`config.mk`:
```
export PLATFORM = asap7
export DESIGN_NAME = min3_stream
export DESIGN_NICKNAME = d
export VERILOG_FILES = /design/src/rtl/min3_stream.sv
export SDC_FILE = /design/constraint.sdc
export NUM_CORES = 1
export LEC_CHECK = 0
export BUFFER_PORTS_ARGS = -buffer_cell BUFx4_ASAP7_75t_R
export CAP_MARGIN = 40
export CORE_UTILIZATION = 30
export CORNER = BC
export DETAILED_ROUTE_END_ITERATION = 8
export PLACE_DENSITY = 0.57
export RECOVER_POWER = 100
export SETUP_SLACK_MARGIN = 30.0
export SKIP_LAST_GASP = 1
export SYNTH_ARGS = -nofsm -noshare
export SYNTH_HDL_FRONTEND = slang
export SYNTH_SLANG_ARGS = --single-unit
```
`constraint.sdc`:
```
# times in ps, capacitances in fF
create_clock -name clock -period 650 [get_ports clock]
set_clock_uncertainty 15 [all_clocks]
set_input_delay 0 -clock clock [delete_from_list [all_inputs] [get_ports clock]]
set_output_delay 0 -clock clock [all_outputs]
set_load 2 [all_outputs]
```
`src/rtl/min3_stream.sv`:
```
// Dark-channel stream: per-pixel min(r,g,b), then a trailing 3-tap min
// along the line when MIN3_HWIN_EN is defined (per-pixel min otherwise).
module min3_stream #(
    parameter int LINE_WIDTH = 640
) (
    input  logic       clock,
    input  logic       reset,
    input  logic       Enable,
    input  logic       in_valid,
    input  logic       in_sol,
    input  logic [7:0] r,
    input  logic [7:0] g,
    input  logic [7:0] b,
    output logic       out_valid,
    output logic [7:0] dataout,
    output logic       out_sol,
    output logic       line_err
);

    localparam logic [11:0] LAST = 12'(LINE_WIDTH - 1);

    logic [7:0]  w_min_rg;
    logic [7:0]  w_min;
    logic        w_new;
    logic        w_err;
    logic [11:0] w_cur;
    logic [11:0] w_col_nxt;
    logic [7:0]  w_win;

    logic [11:0] r_col;
    logic        r_first;
    logic        r_v1;
    logic        r_sol1;
    logic [7:0]  r_p1;

    // r_col==0 after the first pixel means the previous line just wrapped
    always_comb begin
        w_min_rg  = (r < g) ? r : g;
        w_min     = (w_min_rg < b) ? w_min_rg : b;
        w_new     = r_first | in_sol | (r_col == 12'd0);
        w_err     = ~r_first & (in_sol ? (r_col != 12'd0)
                                       : (r_col == 12'd0));
        w_cur     = w_new ? 12'd0 : r_col;
        w_col_nxt = (w_cur == LAST) ? 12'd0 : w_cur + 12'd1;
    end

    always_ff @(posedge clock) begin
        if (reset) begin
            r_first  <= 1'b1;
            r_col    <= 12'd0;
            line_err <= 1'b0;
            r_v1     <= 1'b0;
            r_p1     <= 8'd0;
            r_sol1   <= 1'b0;
        end else if (Enable) begin
            r_v1 <= in_valid;
            if (in_valid) begin
                r_p1    <= w_min;
                r_sol1  <= in_sol;
                r_first <= 1'b0;
                r_col   <= w_col_nxt;
                if (w_err) begin
                    line_err <= 1'b1;
                end
            end
        end
    end

`ifdef MIN3_HWIN_EN
    logic       r_new1;
    logic [7:0] r_h1;
    logic [7:0] r_h2;
    logic [7:0] w_m12;

    always_ff @(posedge clock) begin
        if (reset) begin
            r_new1 <= 1'b0;
        end else if (Enable && in_valid) begin
            r_new1 <= w_new;
        end
    end

    // 0xFF marks an empty history slot (identity for min)
    always_comb begin
        w_m12 = (r_h1 < r_h2) ? r_h1 : r_h2;
        w_win = r_new1 ? r_p1 : ((r_p1 < w_m12) ? r_p1 : w_m12);
    end

    always_ff @(posedge clock) begin
        if (reset) begin
            r_h1 <= 8'hFF;
            r_h2 <= 8'hFF;
        end else if (Enable && r_v1) begin
            r_h1 <= r_p1;
            r_h2 <= r_new1 ? 8'hFF : r_h1;
        end
    end
`else
    always_comb begin
        w_win = r_p1;
    end
`endif

    always_ff @(posedge clock) begin
        if (reset) begin
            out_valid <= 1'b0;
            out_sol   <= 1'b0;
            dataout   <= 8'd0;
        end else if (Enable) begin
            out_valid <= r_v1;
            out_sol   <= r_v1 & r_sol1;
            if (r_v1) begin
                dataout <= w_win;
            end
        end
    end

endmodule
```
After elaboration in Yosys (flattened, before gate mapping)
Index checks and enable logic that the tools add are counted.
{ "totals": {"in_bits": 29, "mem_bits_rw": 0, "rom_bits": 0, "register_bits": 34, "out_inout_bits": 11, "latchBits": 0, "wordCells": 28, "mem_count": 0} }
{ "classes": {"bitwise": 5, "reduce_logical": 5, "eq_ne": 1, "add_sub_neg": 1, "multipliers": 0, "n_lt_le_gt_ge": 2, "div": 0, "n_shift": 0, "n_mux": 5} }
{ "ops": {"columns": ["op", "n"], "rows": [
  ["$mux 12", 2],
  ["$lt 8x8->1", 2],
  ["$mux 8", 2],
  ["$add 12x1->12 const B", 1],
  ["$eq 12x10->1 const B", 1],
  ["$logic_not 12->1", 1],
  ["$reduce_bool 12->1", 1],
  ["$reduce_and 2->1", 2],
  ["$reduce_and 3->1", 1],
  ["$and 1x1->1", 2],
  ["$or 1x1->1", 2],
  ["$mux 1", 1],
  ["$not 1->1", 1]
]} }

Longest topological paths before layout
Gate-level depths: netlist (run 1).
{ "depth": {"word_depth": 5, "ltp_mapped": 12} }

Worst setup path after synthesis (run 1)
Ideal clock, no wire load.
{ "synth_path": {"path_type": "reg2reg", "start": "register r_col[7]", "end": "register r_col[11]", "arrival_ps": 265.4, "path_stages_with_launch": 11, "required_ps": 622.0, "path_buffers": 0, "setup_ps": 13.0, "slack_ps": 356.5, "cell_sequence": "DFFHQNx1 > AND4x1 > AND5x1 > AND5x1 > OR2x2 > OR3x1 > OR3x1 > OR4x1 > OR2x2 > XNOR2x2 > AOI211x1"} }
{ "synth_between": {"elab_chain_cells": 5, "elab_cells_between_ends": 6, "cone_classes": "add/sub (1); eq/ne (1); mux (2); bitwise (1); reduce/logical (1)"} }
{ "synth_rtl": {"columns": ["item", "line", "rtl"], "rows": [
  ["start: declaration", "30", "logic [11:0] r_col;"],
  ["start signal: assignment", "61", "r_col <= w_col_nxt;"],
  ["$logic_not 12->1", "40", "w_new = r_first | in_sol | (r_col == 12'd0);"],
  ["$or 1x1->1", "40", null],
  ["$mux 12 *", "43", "w_cur = w_new ? 12'd0 : r_col;"],
  ["$add 12x1->12 / $eq 12x10->1 (equally long branches)", "44", "w_col_nxt = (w_cur == LAST) ? 12'd0 : w_cur + 12'd1;"],
  ["$mux 12 *", "44", null]
]} }
Mark *: on every way between the ends. The rest lies on a longest branch, timed or not.
A chain may end at the register's enable or synchronous reset.

Worst setup path in the final report (run 1)
Ends and elaborated chain as after synthesis.

==> results.yml, run 1 <==
synthesis:
  post-synth-top-count-cell: "INVx1"
  synthTopCellsByCount: "INVx1 (49), DFFHQNx1 (34), AO21x1 (29)"
  synth_cell_types: 32
  syn_nets: 324
  synth_cells: 295
  yosys_warnings: 1
  synth_seq_cells: 34
  ys.flop_type: "DFFHQNx1"
  synth_area_per_cell_um2: 0.118
  async_reset_ff_share_pct: 0
  synth_top_cell_area_share_pct: 28.5
  synthTopCellsByArea: "DFFHQNx1 (28%), AO21x1 (7.3%), OA21x2 (6.5%), INVx1 (6.2%), AND3x1 (4.0%)"
  yosysSeqAreaShare_pct: 28.5
  syn_area_um2: 34.8
  synth.largest_area_cell: "DFFHQNx1"
setup_path:
  r2r-end: "r_col[11]"
  r2r_cells: 10
  crit_arrival_ps: 324
  start_kind: "flip-flop"
  critPathLaunch: "r_col[7]"
  reg2reg_from: "r_col[7]"
  r2r_slack_ps: 339
  critical_path_class: "flip-flop to flip-flop"
  crit_fanout: 6
  crit_end: "r_col[11]"
  end_kind: "flip-flop"
  crit_required_ps: 662
timing:
  period_share_pct: 47.9
  hold_violations: 0
  fin_crit_ps: 311
  tightest_slew_ps: 123
  fin_tns_setup_ps: 0
  fin_ws_ps: 339
  rsz0062_at_grt: "no"
  fmax_mhz: 3210
  setup_viol: 0
  timing.slew.headroom_pct: 61.6
  slew_violations: 0
drt:
  drt-initial-drc-count: 36
  routedWlPerCell_um: 1.48
  antenna_left: 0
  wl_m2_um: 277
  m3_length_um: 291
  route.detailed.drc: 0
  drt-total-wl_um: 636
  via_count: 2649
  viasPerCell: 6.16
  wl_m4_um: 46
  drtPass1Iterations: 4
clock_network:
  ctsHoldBuffers: 25
  cts_sinks: 34
  cts_setup_buffers: 0
  numCtsBuffers: 5
  cts-root-buf: "BUFx4"
  clk-insertion-delay-late_ps: 41
  cts_tree: "built"
  cts-htree-levels: 2
  clkSlewWorstSetupHoldPaths_ps: 16
  clockBufferDepth: 2
  ctsResizeCount: 0
pwr:
  power_density_nw_per_um2: 4400
  power_w: 0.000186
  leakage_nw: 26.3
  peakVddDrop_mv: 1.74
die:
  io_pins: 40
  die_x_um: 12.8
  dieArea_um2: 163
  start_util_pct: 30.9
  rows: 39
  core_area_um2: 113
  die_y_um: 12.8
global_routing:
  grt_pass1_vias: 2567
  grt_pass1_wl_mm: 1.10
  track_usage_pct: 4.92
  grt_max_degree: 28
  grt_overflow: 0
placed_design:
  gp_congestion: 0.530
  io_buffer_count: 39
  hpwl_um: 482
  dpl_worst_slack_ps: 346
job:
  drv_cap: 0
outcome:
  status: "finished, final reports clean"
cells_and_area:
  num-nets-final: 382
  antenna_cells: 0
  drive_above_1_share_pct: 41.2
  area_growth_pct: 21.4
worst_hold_path:
  worstHoldPathType: "input pin to flip-flop"
==> worst max-delay path: stages, from the launching register on <==
cell and delay [ps]:
DFFHQNx1 50, AND4x1 28, AND5x1 30, AND5x1 35
OR2x2 24, OR3x1 25, OR3x1 21, OR4x1 18
OR2x2 16, XNOR2x2 24, AOI211x1 10
==> metal layers <==
| metal | vias to the layer above | track usage [%] | share of wire (%) |
|---|---|---|---|
| M7 | - | 0 | 0 |
| M6 | 0 | 0 | 0 |
| M5 | 0 | 1.81 | 3.3 |
| M4 | 16 | 1.31 | 7.2 |
| M3 | 105 | 9.18 | 46 |
| M2 | 1391 | 11.8 | 44 |
| M1 | 1137 | - | - |
==> cells by family (layout without fill, tap and decap cells) <==
kind of cell               count (synthesis)  in the layout  share of synthesized area (%)
xor gates and xnor gates                  12             12                           5.53
AOI/OAI and AO/OA                         96             96                           32.1
DFF                                       34             34                           28.5
and+or+nand+nor                           88             88                           23.4
adders and majority gates                  3              3                           1.13
buffers and inverters                     62            119                           9.34
==> report_power, final <==
part / total (W) / switching [W] / internal, W
logic: 0.0000538 / 0.0000253 / 0.0000285
registers: 0.0000853 / 0.00000209 / 0.0000832
clock network: 0.0000470 / 0.0000248 / 0.0000222
==> per-stage QoR <==
step           utilization, %  std cells  hold WS (ps)  instance area (um^2)
2_1_floorplan               -        295          8.00                  34.8
3_3_place_gp             35.5        399          11.4                  39.9
3_5_place_dp             35.5        399          11.5                  39.9
4_1_cts                  37.7        430         0.455                  42.4
5_1_grt                  37.5        430          1.04                  42.3
6_report                 37.5        430          1.12                  42.3
==> cell usage in the layout (no fill, tap or decap) <==
master,netlist,layout
AND5x1,2,2
AND2x2,12,12
OR3x1,13,13
OA21x2,22,22
BUFx2,10,26
OR4x1,6,6
BUFx4f,0,1
BUFx4,0,43
AOI211x1,3,3
AO22x1,1,1
AOI221x1,4,4
NOR2x1,12,13
OAI21x1,7,7
AO221x1,2,2
OR2x2,4,4
OA211x2,12,12
NOR2x2,2,1
AOI21x1,6,6
INVx1,49,49
MAJx2,3,3
AND3x1,16,16
NOR3x1,1,1
DFFHQNx1,34,34
NAND2x1,15,16
XNOR2x2,5,5
XOR2x2,7,7
AO21x1,29,29
AND4x1,4,4
AO31x2,2,2
AO221x2,7,7
AO32x1,1,1
==> registers in the layout, indices dropped and copies added, names as in the netlist <==
name,cells
out_sol,1
r_col,12
r_v1,1
r_p1,8
r_sol1,1
dataout,8
out_valid,1
r_first,1
line_err,1
==> cell type report <==
class | instances | area (um^2)
inverter | 49 | 2.14
multi-input combinational | 199 | 21.5
clock buffer | 6 | 0.627
fill | 561 | 70.3
sequential | 34 | 9.91
timing repair buffer | 64 | 5.77
tap | 78 | 2.27
==> worst min-delay path by stage <==
stage,to,slack (ps),depth (start not counted),from
6_report,r_p1[6],1,4,g[6]
5_1_grt,r_p1[6],1,4,g[6]
4_1_cts,r_p1[6],0.5,4,g[6]
3_5_place_dp,r_col[9],12,2,reset
3_3_place_gp,r_col[9],11,2,reset
2_1_floorplan,r_p1[7],8,3,b[7]
No activity file was read; power rests on OpenSTA's default activity.
==> inputs of run 2 (changes only) <==
--- a/config.mk
+++ b/config.mk
@@ -10,7 +10,7 @@
 export CORE_UTILIZATION = 30
 export CORNER = BC
 export DETAILED_ROUTE_END_ITERATION = 8
-export PLACE_DENSITY = 0.57
+export PLACE_DENSITY = 0.59
 export RECOVER_POWER = 100
 export SETUP_SLACK_MARGIN = 30.0
 export SKIP_LAST_GASP = 1
==> constraint.sdc (replaced) <==
# times in ps, capacitances in fF
create_clock -name clock -period 280 [get_ports clock]
set_clock_uncertainty 15 [all_clocks]
set_input_delay 0 -clock clock [delete_from_list [all_inputs] [get_ports clock]]
set_output_delay 0 -clock clock [all_outputs]
set_load 2 [all_outputs]
==> run 2 against run 1 <==
Die area stayed put; total power rose to 2.6 times the previous value; sequential power up 130%; utilization up 2.8 points; critical endpoint is now r_col[5]; largest cell class unchanged; highest routed layer unchanged.
==> results.yml, run 2 (synthesis results as in run 1) <==
die:
  die_x_um: 12.8
  die_y_um: 12.8
  io_pins: 40
  start_util_pct: 30.9
  core_area_um2: 113
  rows: 39
  dieArea_um2: 163
pwr:
  power_w: 0.000476
  power_frac_comb_pct: 28.5
  power_density_nw_per_um2: 10500
  leakage_nw: 30.4
  peakVddDrop_mv: 4.20
  p_seq_share_pct: 41.5
  clkPwrFrac_pct: 30.1
  p_int_w: 0.000346
  power.switching_w: 0.000130
  sw_frac_of_total_pct: 27.2
outcome:
  status: "finished, final reports clean"
setup_path:
  critical_path_class: "flip-flop to flip-flop"
  crit_fanout: 4
  r2r_cells: 11
  reg2reg_from: "r_col[10]"
  crit_arrival_ps: 282
  r2r_slack_ps: 17
  r2r-end: "r_col[5]"
  crit_required_ps: 299
  end_kind: "flip-flop"
  start_kind: "flip-flop"
placed_design:
  gp_congestion: 0.520
  hpwl_um: 509
  dpl_cell_area_um2: 41.4
  io_buffer_count: 39
clock_network:
  cts-root-buf: "BUFx4"
  cts_sinks: 34
  clkSlewWorstSetupHoldPaths_ps: 16
  clk-insertion-delay-late_ps: 41
  cts_tree: "built"
  cts-htree-levels: 2
  clockBufferDepth: 2
  numCtsBuffers: 5
timing:
  hold_violations: 0
  tightest_slew_ps: 82.1
  setup_viol: 0
  period_share_pct: 93.8
  fmax_mhz: 3810
  whs_ps: 0.772
  fin_crit_ps: 263
  rsz0062_at_grt: "yes"
  slew_violations: 0
  timing.slew.headroom_pct: 74.3
worst_hold_path:
  worstHoldPathType: "input pin to flip-flop"
  holdPathStages: 5
  holdCritStartpoint: "in_sol"
  hold-path-endpoint: "r_sol1"
drt:
  route.detailed.drc: 0
  viasPerCell: 5.89
  drtPass1Iterations: 4
  drt-total-wl_um: 679
  antenna_left: 0
  drt-initial-drc-count: 50
  via_count: 2737
  routedWlPerCell_um: 1.46
cells_and_area:
  final_cell_mix: "INVx1 (49), BUFx4 (42), BUFx2 (39), DFFHQNx1 (32), AO21x1 (27)"
  design_area_um2: 45.4
  num-nets-final: 415
  multi_input_area_um2: 21.7
  top_regs: "r_col: 12 flops, dataout: 8 flops, r_p1: 8 flops"
  fill_cells: 580
  drive_above_1_share_pct: 48.3
  regMostFlops: "r_col"
  largest_reg_flops: 12
  area_growth_pct: 30.6
  layout_commonest_cell: "INVx1"
  register_area_um2: 9.94
  antenna_cells: 0
global_routing:
  grt_max_degree: 25
  grt_pass1_vias: 2578
  grt_pass1_wl_mm: 1.15
  grt_overflow: 0
  track_usage_pct: 5.17
job:
  drv_cap: 0
## run 2: changes by cell type in the layout (fill, tap and decap cells not counted), moves of 2 or more
cell	before	now
BUFx3	0	22
BUFx2	26	39
AO21x1	29	27
AO21x2	0	2
DFFHQNx1	34	32
DFFHQNx2	0	2
## run 2: how the worst max path moves through the flow
stage                end  slack [ps]       from  depth (start not counted)
2_1_floorplan  r_col[11]          -1   r_col[7]                         10
3_3_place_gp     r_p1[1]           1       r[4]                         11
3_5_place_dp     r_p1[3]          -2       g[4]                         11
4_1_cts        r_col[11]          14  r_col[10]                         10
5_1_grt         r_col[5]          11  r_col[10]                         11
6_report        r_col[5]          17  r_col[10]                         11
## run 2: timing repair
item	4_1_cts	5_1_grt
gates resized for setup	3	5
hold endpoints to repair	29	0
pin swaps	8	5
setup buffers	4	9
hold buffers	29	0
setup endpoints to repair	5	13
## run 2: layout make-up
| class | instances | area share [%] |
|---|---|---|
| Multi-Input combinational cell | 199 | 47.7 |
| Sequential cell | 34 | 21.9 |
| Timing Repair Buffer | 97 | 18.6 |
| Tap cell | 78 | 5.00 |
| Inverter | 49 | 4.72 |
| Clock buffer | 8 | 2.05 |
## run 2: critical path, stage by stage (launching register included)
cell and delay, ps:
DFFHQNx1 41, AND4x1 28, AND5x1 28, AND5x1 28
OR2x2 17, BUFx2 13, BUFx2 15, INVx1 13
AND4x1 17, AOI211x1 11, AO21x1 14, AND2x2 14
## run 2: power by group through the flow
| stage | clock (W) | combinational [W] | sequential (W) |
|---|---|---|---|
| 2_1_floorplan | 0 | 0.0000923 | 0.000203 |
| 3_3_place_gp | 0 | 0.000125 | 0.000204 |
| 3_5_place_dp | 0 | 0.000126 | 0.000204 |
| 4_1_cts | 0.000145 | 0.000137 | 0.000197 |
| 5_1_grt | 0.000151 | 0.000142 | 0.000198 |
| 6_report | 0.000143 | 0.000136 | 0.000197 |
## run 2: stage by stage
| stage | util, % | cells | setup TNS, ps | setup slack, ps |
|---|---|---|---|---|
| global placement | 36.8 | 415 | 0 | 0.994 |
| global route | 40.4 | 465 | 0 | 10.5 |
| CTS | 39.8 | 456 | 0 | 14.4 |
| detailed placement | 36.8 | 415 | -13.4 | -2.16 |
| floorplan | - | 295 | -1.47 | -1.47 |
| finish | 40.4 | 465 | 0 | 17.4 |
## run 2: routing by layer
| metal | wire [um] | global-route usage (%) |
|---|---|---|
| M7 | 0 | 0 |
| M6 | 0 | 0 |
| M5 | 18 | 1.61 |
| M4 | 43 | 1.43 |
| M3 | 319 | 9.85 |
| M2 | 297 | 12.4 |
